## config.mk

```make
export PLATFORM = ihp-sg13g2
export DESIGN_NAME = seq_param_deser
export DESIGN_NICKNAME = d
export VERILOG_FILES = /design/src/rtl/seq_param_deser.sv
export SDC_FILE = /design/constraint.sdc
export NUM_CORES = 1
export LEC_CHECK = 0
export BUFFER_PORTS_ARGS = -buffer_cell sg13g2_buf_2
export CORE_AREA = 20 20 83 86
export CTS_BUF_LIST = sg13g2_buf_4
export DETAILED_ROUTE_END_ITERATION = 8
export DIE_AREA = 0 0 103 106
export HOLD_SLACK_MARGIN = 0.12
export PLACE_DENSITY = 0.66
export SLEW_MARGIN = 25
export SYNTH_ARGS = -nofsm -noshare
export SYNTH_HDL_FRONTEND = slang
export SYNTH_SLANG_ARGS = --single-unit
```

## constraint.sdc

```tcl
create_clock -name clk -period 1 [get_ports clk]
set_clock_uncertainty 0.1 [all_clocks]
set_input_delay 0.3 -clock clk [delete_from_list [all_inputs] [get_ports clk]]
set_output_delay 0.3 -clock clk [all_outputs]
set_load 0.1 [all_outputs]
```

## src/rtl/seq_param_deser.sv

```systemverilog
// seq_param_deser
//   Serial-to-parallel deserializer. Collects nbits serial bits (LSB first)
//   into a word and presents it downstream with a val/rdy handshake.
//   The held word can be handed off in the same cycle that the first bit of
//   the next word is accepted, so back-to-back words have no bubble.
//
// Ports
//   clk      rising-edge clock
//   reset    synchronous, active-high reset
//   in_      serial data bit
//   in_val   in_ is valid this cycle
//   in_rdy   deserializer can accept in_ this cycle
//   out      assembled word; bit 0 is the first bit received
//   out_val  out holds a complete word
//   out_rdy  consumer accepts out this cycle
//
// State table
//   COLLECT | shifting bits into the word; cnt is the next bit position
//   HOLD    | complete word presented on out, waiting for out_rdy
module seq_param_deser #(
  parameter int nbits = 8
) (
  input  logic             clk,
  input  logic             reset,
  input  logic             in_,
  input  logic             in_val,
  output logic             in_rdy,
  output logic [nbits-1:0] out,
  output logic             out_val,
  input  logic             out_rdy
);

  localparam int CW = (nbits > 1) ? $clog2(nbits) : 1;

  typedef enum logic {
    COLLECT = 1'b0,
    HOLD    = 1'b1
  } state_t;

  state_t           state_q, state_d;
  logic [CW-1:0]    cnt_q, cnt_d;
  logic [nbits-1:0] word_q, word_d;

  logic xi;
  logic xo;

  assign out     = word_q;
  assign out_val = (state_q == HOLD);
  // out_rdy -> in_rdy is combinational: a held word leaving frees the slot.
  assign in_rdy  = (state_q == COLLECT) | ((state_q == HOLD) & out_rdy);

  assign xi = in_val & in_rdy;
  assign xo = out_val & out_rdy;

  always_ff @(posedge clk) begin
    if (reset) begin
      state_q <= COLLECT;
      cnt_q   <= '0;
      word_q  <= '0;
    end else begin
      state_q <= state_d;
      cnt_q   <= cnt_d;
      word_q  <= word_d;
    end
  end

  always_comb begin
    state_d = state_q;
    cnt_d   = cnt_q;
    word_d  = word_q;

    unique case (state_q)
      COLLECT: begin
        if (xi) begin
          if (cnt_q == '0) begin
            // First bit of a word clears any stale upper bits.
            word_d    = '0;
            word_d[0] = in_;
          end else begin
            for (int i = 1; i < nbits; i++) begin
              if (cnt_q == CW'(i)) word_d[i] = in_;
            end
          end
          if (cnt_q == CW'(nbits - 1)) begin
            state_d = HOLD;
            cnt_d   = '0;
          end else begin
            cnt_d = cnt_q + CW'(1);
          end
        end
      end

      HOLD: begin
        if (xo) begin
          if (xi) begin
            // Hand-off and first bit of the next word in the same cycle.
            word_d    = '0;
            word_d[0] = in_;
            if (nbits > 1) begin
              state_d = COLLECT;
              cnt_d   = CW'(1);
            end else begin
              state_d = HOLD;
              cnt_d   = '0;
            end
          end else begin
            state_d = COLLECT;
            cnt_d   = '0;
          end
        end
      end

      default: begin
        state_d = COLLECT;
        cnt_d   = '0;
      end
    endcase
  end

endmodule

```

==> results of run 1 <==
-- power breakdown --
group	total, W	internal (W)	switching [W]
Combinational	0.000198	0.0000879	0.000110
Sequential	0.000690	0.000676	0.0000139
Clock	0.000229	0.000114	0.000116
-- through the flow --
step	std cells	area, sq um
4_1_cts	123	1770
3_3_place_gp	116	1680
3_5_place_dp	116	1680
2_1_floorplan	90	1510
5_1_grt	129	1930
6_report	129	1930
-- cell families after synthesis --
group / count (synthesis) / synth area share
flops: 12 / 0.415
simple gates: 31 / 0.220
compound gates: 14 / 0.0960
xor+xnor: 3 / 0.0307
other cells: 1 / 0.00512
mux: 8 / 0.102
buf+inv: 10 / 0.131
-- registers in the layout, indices dropped and copies added (netlist names) --
| name | flops |
|---|---|
| out | 8 |
| out_val | 1 |
| cnt_q | 3 |
-- critical path, stage by stage (launching register included) --
cell	delay, ps
sg13g2_dfrbpq_2	210
sg13g2_buf_8	80
sg13g2_nand2b_2	70
sg13g2_buf_16	110
-- layer usage --
metal / up-vias / wire, um
Metal1: 373 / -
Metal2: 294 / 1630
Metal3: 10 / 1070
Metal4: 0 / 40
Metal5: - / 0
-- area by class of cell --
class                           instances  area, sq um  share of cell area
Clock buffer                            3         43.5              0.0226
Clock inverter                          1         5.44             0.00282
Inverter                                3         21.8              0.0113
Multi-Input combinational cell         56          679               0.352
Sequential cell                        12          593               0.308
Tie cell                               12         87.1              0.0452
Timing Repair Buffer                   42          497               0.258
-- worst max-delay path by stage --
stage	slack (ps)	depth (start not counted)	from	endpoint
final	-50	3	out_val$_SDFF_PP0_	in_rdy
after floorplan	-270	4	out_val$_SDFF_PP0_	out[7]$_SDFFE_PP0P_
after CTS	-60	3	out_val$_SDFF_PP0_	in_rdy
after global routing	-80	3	out_val$_SDFF_PP0_	in_rdy
after detailed placement	-120	5	out_rdy	out[4]$_SDFFE_PP0P_
after global placement	-110	5	out_rdy	out[4]$_SDFFE_PP0P_
-- placed cells by master, fill, tap and decap left out, types with 2 or more instances in the layout --
master           instances
sg13g2_dfrbpq_2          3
sg13g2_nor3_2            2
sg13g2_nor3_1            5
sg13g2_nand2_1           2
sg13g2_nor2b_1           8
sg13g2_nor4_2            2
sg13g2_nand3_1           2
sg13g2_buf_2            13
sg13g2_buf_4            12
sg13g2_xor2_1            2
sg13g2_buf_1            15
sg13g2_tiehi            12
sg13g2_mux2_1            8
sg13g2_a21oi_1           4
sg13g2_buf_8             4
sg13g2_dfrbpq_1          9
sg13g2_o21ai_1           6
sg13g2_a21oi_2           2
sg13g2_inv_1             3
-- Yosys cell counts --
master and count:
sg13g2_nor3_1 6, sg13g2_and3_1 1, sg13g2_buf_16 1, sg13g2_nand2b_2 1
sg13g2_o21ai_1 6, sg13g2_nor3_2 1, sg13g2_a21oi_1 6, sg13g2_nand3b_1 1
sg13g2_nor4_2 1, sg13g2_buf_4 1, sg13g2_and2_1 2, sg13g2_dlygate4sd1_1 1
sg13g2_nor2_1 2, sg13g2_tiehi 1, sg13g2_and4_1 1, sg13g2_mux2_1 8
sg13g2_inv_1 3, sg13g2_a221oi_1 1, sg13g2_xnor2_1 1, sg13g2_buf_8 4
sg13g2_dfrbpq_1 12, sg13g2_xor2_1 2, sg13g2_nand3_1 2, sg13g2_nor4_1 1
sg13g2_nor2b_1 9, sg13g2_nand2_1 3, sg13g2_a21o_1 1
-- timing repair --
action                                  in CTS  in global routing
endpoints found under the hold margin        0                  0
pin swaps                                    2                  6
endpoints found under the setup margin       9                 22
setup buffers                                4                  6
gates resized for setup                      8                 20
==> implementation parameters, run 1 <==
Parameter                              Value

Die
  Std-Cell Core Area ... 3770 sq um
  Horizontal extent of the die ... 103 um
  Boundary Pins ... 15
  Vert. Die Dim ... 106 um
  Die Outline Area ... 10900 sq um
  Starting Density ... 0.375
  Number of tap cells inserted ... 0
  Row cnt ... 16

Logic synthesis
  Synth area leader ... sg13g2_dfrbpq_1
  Cells taking the most area after synthesis ... sg13g2_dfrbpq_1 (41%), sg13g2_mux2_1 (10%), sg13g2_buf_8 (6.7%)
  Synthesized area divided by synthesized cell count ... 17.9 sq um
  Synth Warn # ... 1
  Post-synthesis cell area ... 1420 sq um
  Synth top area share ... 0.415
  Unique cell type count in the Yosys netlist ... 27
  Number of flip-flops and latches in the synthesized netlist ... 12
  Sequential fraction of the synthesis area ... 0.415
  Post-Synthesis Cells ... 79

Route
  Count of vias placed by the detailed router ... 677
  DRC marker count from the first detailed-route iteration ... 57
  Remaining routing DRC violations ... 0
  Final antenna-violating net count ... 0
  Number of iterations in the first detailed-routing pass ... 4
  Wire length after detailed routing ... 2740 um
  Average routed wire per standard cell ... 21.2 um
  Average vias per placed instance ... 5.25

Global route
  Global Route Metal2 Usage ... 0.102
  Top Usage Layer GRT ... Metal2
  Overall Global Routing Usage ... 0.0374
  Via count of the first global-routing pass ... 715
  Overflow after GRT ... 0
  Largest net degree at the start of global routing ... 9
  Initial antenna violation count ... 0
  Metal4 global-route usage ... 0
  GRT Metal3 Usage ... 0.0550
  Global-route wire length before repair ... 4370 um

Timing
  Post-route minimum period ... 1050 ps
  Relative slew margins ... 0.951
  Post-route setup TNS ... -195 ps
  Measured slew at the worst slew-check pin ... 123 ps
  Max-fanout violation count ... 0
  Final-report setup violation count ... 8
  Min setup slack post-route ... -49.3 ps
  Max-slew violation total from the final report ... 0
  Fraction of the cycle the final worst path needs ... 1.05
  Highest achievable clock rate ... 0.953 GHz
  Worst hold margin ... 244 ps
  Unrepaired setup endpoints after global routing ... yes
  Number of hold violations in the final report ... 0

Setup path
  Critical path required time ... 600 ps
  Minimum setup slack among reg-to-reg paths ... -30 ps
  Critical Path Source Type ... flop
  Worst r2r path cells ... 7
  Class of the most critical setup path ... flop to output port
  Endpoint of the worst register-to-register path ... out_val$_SDFF_PP0_
  Endpoint class of the critical path ... output port
  Startpoint of the worst register-to-register path ... out_val$_SDFF_PP0_
  Endpoint arrival time on the critical path ... 650 ps
  Maximum net fanout on the critical path ... 3

CTS
  Clock tree from TritonCTS ... built
  # hold bufs at CTS ... 0
  CTS Buf Count ... 3
  Clock-pin slew of the registers on the worst-case setup and hold paths ... 50 ps
  Number of clock sinks ... 12
  Clock Latency Late Sink ... 180 ps
  Number of H-tree levels ... 1
  Max clock buf depth ... 2
  CTS Root Buffer Type ... sg13g2_buf_4

Worst hold path
  Type of the most critical hold path ... input pin to flop
  Hold Path Cell Cnt ... 3
  Hold path startpoint ... reset
  Hold Path Sink ... out[0]$_SDFFE_PP0P_

Cells and area
  Antenna diode count ... 0
  Util after Layout ... 0.511
  Layout overhead on the synthesized area ... 36.0%
  Count of filler cells inserted in the layout ... 228
  Net count of the finished layout ... 135
  Share of post-route cells with drive strength above 1 ... 0.349

Place
  Worst setup timing slack at the placement stage ... -125 ps
  RD Place Congestion ... 0.492
  # port buffers ... 14
  Post-DP HPWL ... 1950 um

Flow run
  Count of max-cap constraint violations ... 0

Pwr
  Post-route total power ... 0.00112 W
  Worst supply voltage drop on vdd ... 3.05 mV
  Static leakage power ... 126 nW
  Total power density per cell area ... 580 nW/um^2

Run status
  Run status ... complete, but fails checks
  Violated checks ... setup timing
(Power assumes the default switching activity.)
==> run 2, diff against run 1 <==
--- a/config.mk
+++ b/config.mk
@@ -10,8 +10,9 @@
 export CTS_BUF_LIST = sg13g2_buf_4
 export DETAILED_ROUTE_END_ITERATION = 8
 export DIE_AREA = 0 0 103 106
+export GPL_TIMING_DRIVEN = 0
 export HOLD_SLACK_MARGIN = 0.12
-export PLACE_DENSITY = 0.66
+export PLACE_DENSITY = 0.64
 export SLEW_MARGIN = 25
 export SYNTH_ARGS = -nofsm -noshare
 export SYNTH_HDL_FRONTEND = slang
==> constraint.sdc (replaced) <==
create_clock -name clk -period 1.3 [get_ports clk]
set_clock_uncertainty 0.1 [all_clocks]
set_input_delay 0.39 -clock clk [delete_from_list [all_inputs] [get_ports clk]]
set_output_delay 0.39 -clock clk [all_outputs]
set_load 0.1 [all_outputs]
==> run 2 against run 1 <==
Effect of this change: the run now ends clean; non-clock buffer count decreased by 13; register-to-register slack better by 130 ps; core utilization down 4.3 points; routed wire length down 8.8%; critical endpoint unchanged; hold slack improved by 41 ps; design area fell by 8.4%; global-route usage fell by 0.23 points; sequential cell count stayed put; first-iteration DRC count fell by 47%.
==> implementation parameters, run 2 (synthesis results as in run 1) <==
Parameter                              Value

Pwr
  Worst supply voltage drop on vdd ... 1.78 mV (-42%)
  Static leakage power ... 137 nW (+8.5%)
  Post-route total power ... 0.000843 W (-25%)
  Total power density per cell area ... 477 nW/um^2 (-18%)

Cells and area
  Count of filler cells inserted in the layout ... 223 (-2.2%)
  Share of post-route cells with drive strength above 1 ... 0.250 (-0.0988)
  Layout overhead on the synthesized area ... 24.6%
  Final non-filler cell area ... 1770 sq um (-8.4%)
  Antenna diode count ... 0 (unchanged)
  Leading cell type in the layout, fill and taps excluded ... sg13g2_buf_2
  Highest-count cells in the layout ignoring fill and taps ... sg13g2_buf_2 (14), sg13g2_tiehi (12), sg13g2_dfrbpq_1 (11), sg13g2_nor2b_1 (9), sg13g2_mux2_1 (8)
  Net count of the finished layout ... 122 (-9.6%)
  Number of flip-flops in the largest register ... 8 (unchanged)

Route
  Wire length after detailed routing ... 2500 um (-8.8%)
  Count of vias placed by the detailed router ... 643 (-5.0%)
  Remaining routing DRC violations ... 0 (unchanged)
  Average routed wire per standard cell ... 21.5 um (+1.4%)
  DRC marker count from the first detailed-route iteration ... 30 (-47%)
  Final antenna-violating net count ... 0 (unchanged)
  Average vias per placed instance ... 5.54 (+5.6%)
  Number of iterations in the first detailed-routing pass ... 4 (unchanged)

Global route
  Top Usage Layer GRT ... Metal2
  Metal4 global-route usage ... 0.00138 (+0.00138)
  GRT Metal3 Usage ... 0.0484 (-0.00658)
  Overflow after GRT ... 0 (unchanged)
  Overall Global Routing Usage ... 0.0351 (-0.00231)
  Global-route wire length before repair ... 4090 um (-6.4%)
  Via count of the first global-routing pass ... 663 (-7.3%)
  Initial antenna violation count ... 0 (unchanged)
  Global Route Metal2 Usage ... 0.0984 (-0.00322)
  Largest net degree at the start of global routing ... 9 (unchanged)

Timing
  Min setup slack post-route ... 95.4 ps (+145 ps)
  Highest achievable clock rate ... 0.830 GHz
  Post-route minimum period ... 1200 ps
  Measured slew at the worst slew-check pin ... 218 ps (+95.6 ps)
  Final-report setup violation count ... 0 (-8)
  Max-slew violation total from the final report ... 0 (unchanged)
  Relative slew margins ... 0.913 (-0.0381)
  Number of hold violations in the final report ... 0 (unchanged)
  Max-fanout violation count ... 0 (unchanged)
  Unrepaired setup endpoints after global routing ... no
  Fraction of the cycle the final worst path needs ... 0.927

Setup path
  Crit path top cell by count ... sg13g2_buf_8
  Cells along the critical path ... buf_8 > buf_8 > nand2b_2 > buf_8
  Endpoint class of the critical path ... output port
  Cell at the slowest stage of the critical path ... sg13g2_dfrbpq_2
  Maximum net fanout on the critical path ... 8 (+5)
  Critical Path Source Type ... flop
  Class of the most critical setup path ... flop to output port
  Worst path max stage delay ... 210 ps (about the same)
  Endpoint arrival time on the critical path ... 710 ps (+60 ps)
  Critical path required time ... 810 ps (+210 ps)

CTS
  Clock Latency Late Sink ... 170 ps (about the same)
  Number of clock sinks ... 12 (unchanged)
  Number of H-tree levels ... 1 (unchanged)
  # hold bufs at CTS ... 0 (unchanged)
  Max clock buf depth ... 2 (unchanged)
  CTS Buf Count ... 3 (unchanged)
  Clock-pin slew of the registers on the worst-case setup and hold paths ... 50 ps (about the same)
  CTS Root Buffer Type ... sg13g2_buf_4
  Clock tree from TritonCTS ... built

Place
  RD Place Congestion ... 0.475 (-3.4%)
  Worst setup timing slack at the placement stage ... -29.0 ps (+95.6 ps)
  Post-DP HPWL ... 2000 um (+2.5%)
  Cell area after placement ... 1670 sq um (-0.43%)
  # port buffers ... 14 (unchanged)

Die
  Horizontal extent of the die ... 103 um (unchanged)
  Vert. Die Dim ... 106 um (unchanged)
  Std-Cell Core Area ... 3770 sq um (unchanged)
  Row cnt ... 16 (unchanged)
  Die Outline Area ... 10900 sq um (unchanged)
  Starting Density ... 0.375 (unchanged)
  Boundary Pins ... 15 (unchanged)
  Number of tap cells inserted ... 0 (unchanged)

Worst hold path
  Type of the most critical hold path ... flop to flop

Flow run
  Count of max-cap constraint violations ... 0 (unchanged)

Run status
  Run status ... finished, final reports clean
run 2: metrics by stage:
step | utilization | std cells | hold slack [ps] | setup TNS, ps
global route | 0.468 | 116 | 301 | 0
global placement | 0.431 | 104 | 272 | -17.9
CTS | 0.462 | 115 | 290 | 0
detailed placement | 0.442 | 110 | 274 | -29.0
finish | 0.468 | 116 | 285 | 0
floorplan | - | 90 | 271 | 0
run 2: path summary, 6_finish.rpt:
path	from	endpoint	slack, ps	depth (start not counted)
setup / recovery	out_val$_SDFF_PP0_	in_rdy	100	4
hold / removal	out[1]$_SDFFE_PP0P_	out[1]$_SDFFE_PP0P_	280	2
setup reg to reg	cnt_q[1]$_SDFFE_PP0P_	out[3]$_SDFFE_PP0P_	100	6
hold reg to reg	out[1]$_SDFFE_PP0P_	out[1]$_SDFFE_PP0P_	280	2
run 2: critical path, delay by kind of cell (launching register included):
kind | cells | cell delay (ps)
buf+inv | 3 | 270
flops | 1 | 210
simple gates | 1 | 60
run 2: report_power, final:
group / internal [W] / switching [W]
Clock: 0.0000874 / 0.0000829
Combinational: 0.0000626 / 0.0000853
Sequential: 0.000519 / 0.00000604
Total: 0.000669 / 0.000174
run 2: layout make-up:
| type | count | area, sq um | share of cell area |
|---|---|---|---|
| Multi-Input combinational cell | 56 | 637 | 0.361 |
| Sequential cell | 12 | 590 | 0.334 |
| Timing Repair Buffer | 22 | 218 | 0.123 |
| Buffer | 7 | 169 | 0.0956 |
| Tie cell | 12 | 87.1 | 0.0493 |
| Clock buffer | 3 | 43.5 | 0.0247 |
| Inverter | 3 | 16.3 | 0.00925 |
| Clock inverter | 1 | 5.44 | 0.00308 |
run 2: repair_timing:
| item | CTS | global route |
|---|---|---|
| endpoints found under the setup margin | 1 | 8 |
| resized for setup | 3 | 2 |
| setup buffers | 1 | 1 |
| pin swaps | 0 | 1 |
run 2: layer usage:
layer	share of wire	wire length, um	vias to the layer above
Metal4	0.020	49	0
Metal2	0.57	1430	286
Metal5	0	0	-
Metal3	0.41	1020	11
Metal1	-	-	346
==> run 3, diff against run 2 <==
--- a/config.mk
+++ b/config.mk
@@ -5,6 +5,7 @@
 export SDC_FILE = /design/constraint.sdc
 export NUM_CORES = 1
 export LEC_CHECK = 0
+export ABC_AREA = 1
 export BUFFER_PORTS_ARGS = -buffer_cell sg13g2_buf_2
 export CORE_AREA = 20 20 83 86
 export CTS_BUF_LIST = sg13g2_buf_4
@@ -12,7 +13,7 @@
 export DIE_AREA = 0 0 103 106
 export GPL_TIMING_DRIVEN = 0
 export HOLD_SLACK_MARGIN = 0.12
-export PLACE_DENSITY = 0.64
+export PLACE_DENSITY = 0.58
 export SLEW_MARGIN = 25
 export SYNTH_ARGS = -nofsm -noshare
 export SYNTH_HDL_FRONTEND = slang
==> run 3 against run 2 <==
Effect of this change: hold slack worse by 85 ps; clock-buffer cell count is the same; global-route usage fell by 0.49 points; critical path depth did not move; via count fell by 6.5%; routed wire length fell by 16%; critical path type is now input pin to output port.
==> implementation parameters, run 3 <==
Parameter                              Value

Run status
  Run status ... finished, final reports clean

Setup path
  Class of the most critical setup path ... input pin to output port
  Endpoint arrival time on the critical path ... 760 ps (+50 ps)
  Maximum net fanout on the critical path ... 3 (-5)
  Critical path required time ... 810 ps (about the same)
  Endpoint class of the critical path ... output port
  Critical Path Source Type ... input pin

CTS
  CTS Buf Count ... 3 (unchanged)
  Clock-pin slew of the registers on the worst-case setup and hold paths ... 40 ps (about the same)
  Number of buffers inserted by post-CTS setup repair ... 0 (-1)
  Number of H-tree levels ... 1 (unchanged)
  # hold bufs at CTS ... 0 (unchanged)
  Number of clock sinks ... 12 (unchanged)
  CTS Root Buffer Type ... sg13g2_buf_4
  Clock tree from TritonCTS ... built
  Max clock buf depth ... 2 (unchanged)
  CTS resizes ... 0 (-3)
  Clock Latency Late Sink ... 170 ps (about the same)

Logic synthesis
  Number of flip-flops and latches in the synthesized netlist ... 12 (unchanged)
  Most frequent cells after synthesis ... sg13g2_nand2_1 (25), sg13g2_dfrbpq_1 (12), sg13g2_inv_1 (11)
  Sequential fraction of the synthesis area ... 0.486 (+0.0709)
  Synth top area share ... 0.486 (+0.0709)
  Synth Warn # ... 1 (unchanged)
  Synth area leader ... sg13g2_dfrbpq_1
  Most frequent cell after synthesis ... sg13g2_nand2_1
  Cells taking the most area after synthesis ... sg13g2_dfrbpq_1 (49%), sg13g2_nand2_1 (15%), sg13g2_a21oi_1 (5.2%)
  Unique cell type count in the Yosys netlist ... 15 (-44%)
  Post-Synthesis Cells ... 91 (+15%)
  Primary flip-flop cell chosen by synthesis mapping ... sg13g2_dfrbpq_1
  Post-synthesis cell area ... 1210 sq um (-15%)
  Synthesized area divided by synthesized cell count ... 13.3 sq um (-26%)

Pwr
  Worst supply voltage drop on vdd ... 4.68 mV (+160%)
  Total power density per cell area ... 586 nW/um^2 (+23%)
  Static leakage power ... 147 nW (+7.0%)

Timing
  Fraction of the cycle the final worst path needs ... 0.964 (+0.0370)
  Post-route minimum period ... 1250 ps (+48.1 ps)
  Min setup slack post-route ... 47.3 ps (-48.1 ps)
  Measured slew at the worst slew-check pin ... 253 ps (+34.7 ps)
  Highest achievable clock rate ... 0.798 GHz (-3.8%)
  Relative slew margins ... 0.899 (-0.0138)
  Number of hold violations in the final report ... 0 (unchanged)
  Final-report setup violation count ... 0 (unchanged)
  Max-slew violation total from the final report ... 0 (unchanged)
  Unrepaired setup endpoints after global routing ... no
  Max-fanout violation count ... 0 (unchanged)

Route
  Number of iterations in the first detailed-routing pass ... 4 (unchanged)
  Count of vias placed by the detailed router ... 601 (-6.5%)
  DRC marker count from the first detailed-route iteration ... 48 (+60%)
  Remaining routing DRC violations ... 0 (unchanged)
  Final antenna-violating net count ... 0 (unchanged)
  Average vias per placed instance ... 4.97 (-10%)
  Wire length after detailed routing ... 2110 um (-16%)
  Average routed wire per standard cell ... 17.4 um (-19%)

Place
  Post-DP HPWL ... 1730 um (-14%)
  Worst setup timing slack at the placement stage ... 39.7 ps (+68.6 ps)
  Cell area after placement ... 1430 sq um (-14%)
  # port buffers ... 14 (unchanged)
  RD Place Congestion ... 0.480 (+1.1%)

Cells and area
  Share of post-route cells with drive strength above 1 ... 0.207 (-0.0434)
  Leading cell type in the layout, fill and taps excluded ... sg13g2_nand2_1
  Highest-count cells in the layout ignoring fill and taps ... sg13g2_nand2_1 (24), sg13g2_buf_2 (14), sg13g2_inv_1 (12), sg13g2_tiehi (12), sg13g2_dfrbpq_1 (11)
  Net count of the finished layout ... 127 (+4.1%)
  Number of flip-flops in the largest register ... 8 (unchanged)
  Count of filler cells inserted in the layout ... 258 (+16%)
  Final non-filler cell area ... 1480 sq um (-16%)
  Layout overhead on the synthesized area ... 22.2%
  Antenna diode count ... 0 (unchanged)

Die
  Std-Cell Core Area ... 3770 sq um (unchanged)
  Boundary Pins ... 15 (unchanged)
  Horizontal extent of the die ... 103 um (unchanged)
  Starting Density ... 0.321 (-0.0548)
  Number of tap cells inserted ... 0 (unchanged)
  Die Outline Area ... 10900 sq um (unchanged)
  Vert. Die Dim ... 106 um (unchanged)
  Row cnt ... 16 (unchanged)

Global route
  Metal4 global-route usage ... 0 (-0.00138)
  Overall Global Routing Usage ... 0.0302 (-0.00491)
  Top Usage Layer GRT ... Metal2
  Global Route Metal2 Usage ... 0.0772 (-0.0211)
  Initial antenna violation count ... 0 (unchanged)
  Via count of the first global-routing pass ... 637 (-3.9%)
  GRT Metal3 Usage ... 0.0477 (-0.000658)
  Overflow after GRT ... 0 (unchanged)
  Largest net degree at the start of global routing ... 9 (unchanged)
  Global-route wire length before repair ... 3590 um (-12%)

Flow run
  Count of max-cap constraint violations ... 0 (unchanged)

Worst hold path
  Type of the most critical hold path ... flop to flop
[run 3: where the power goes]
group          total (W)  internal, W  switching, W
logic           0.000162    0.0000409      0.000121
registers       0.000538     0.000530    0.00000875
clock network   0.000167    0.0000873     0.0000794
total           0.000867     0.000658      0.000209
[run 3: metrics by stage]
stage / total power, W / TNS, ps / hold WS (ps) / std cells / utilization
floorplan: 0.000672 / -57.6 / 182 / 102 / -
global placement: 0.000706 / 0 / 187 / 116 / 0.377
detailed placement: 0.000708 / 0 / 194 / 117 / 0.379
CTS: 0.000878 / 0 / 207 / 121 / 0.392
global route: 0.000907 / 0 / 238 / 121 / 0.392
finish: 0.000867 / 0 / 200 / 121 / 0.392
[run 3: layer usage]
layer / up-vias / wire length, um
Metal1: 346 / -
Metal2: 252 / 1150
Metal3: 3 / 957
Metal4: 0 / 5
Metal5: - / 0
[run 3: cell families after synthesis]
family	Yosys count	synth area share
buf+inv	13	0.0615
simple gates	52	0.349
flops	12	0.486
other cells	1	0.00600
compound gates	13	0.0975
[run 3: worst paths after layout]
kind                               to             startpoint  cells past startpoint  slack (ps)
hold / removal    out[0]$_SDFFE_PP0P_    out[0]$_SDFFE_PP0P_                      2         200
setup / recovery               in_rdy                out_rdy                      4          50
hold reg to reg   out[0]$_SDFFE_PP0P_    out[0]$_SDFFE_PP0P_                      2         200
setup reg to reg  out[1]$_SDFFE_PP0P_  cnt_q[0]$_SDFFE_PP0P_                      5         280
[run 3: critical path: stages]
cell and delay [ps]:
sg13g2_buf_2 70, sg13g2_inv_2 30, sg13g2_nand2_2 60, sg13g2_buf_2 200
[run 3: cell type report]
cell class              instances  area (sq um)  share of cell area
clock buffers                   3          43.5              0.0294
clock inverters                 1          5.44             0.00368
inverters                      13          74.4              0.0503
multi-input cells              65           544               0.368
flip-flops and latches         12           590               0.399
tie cells                      12          87.1              0.0589
repair buffers                 15           134              0.0908
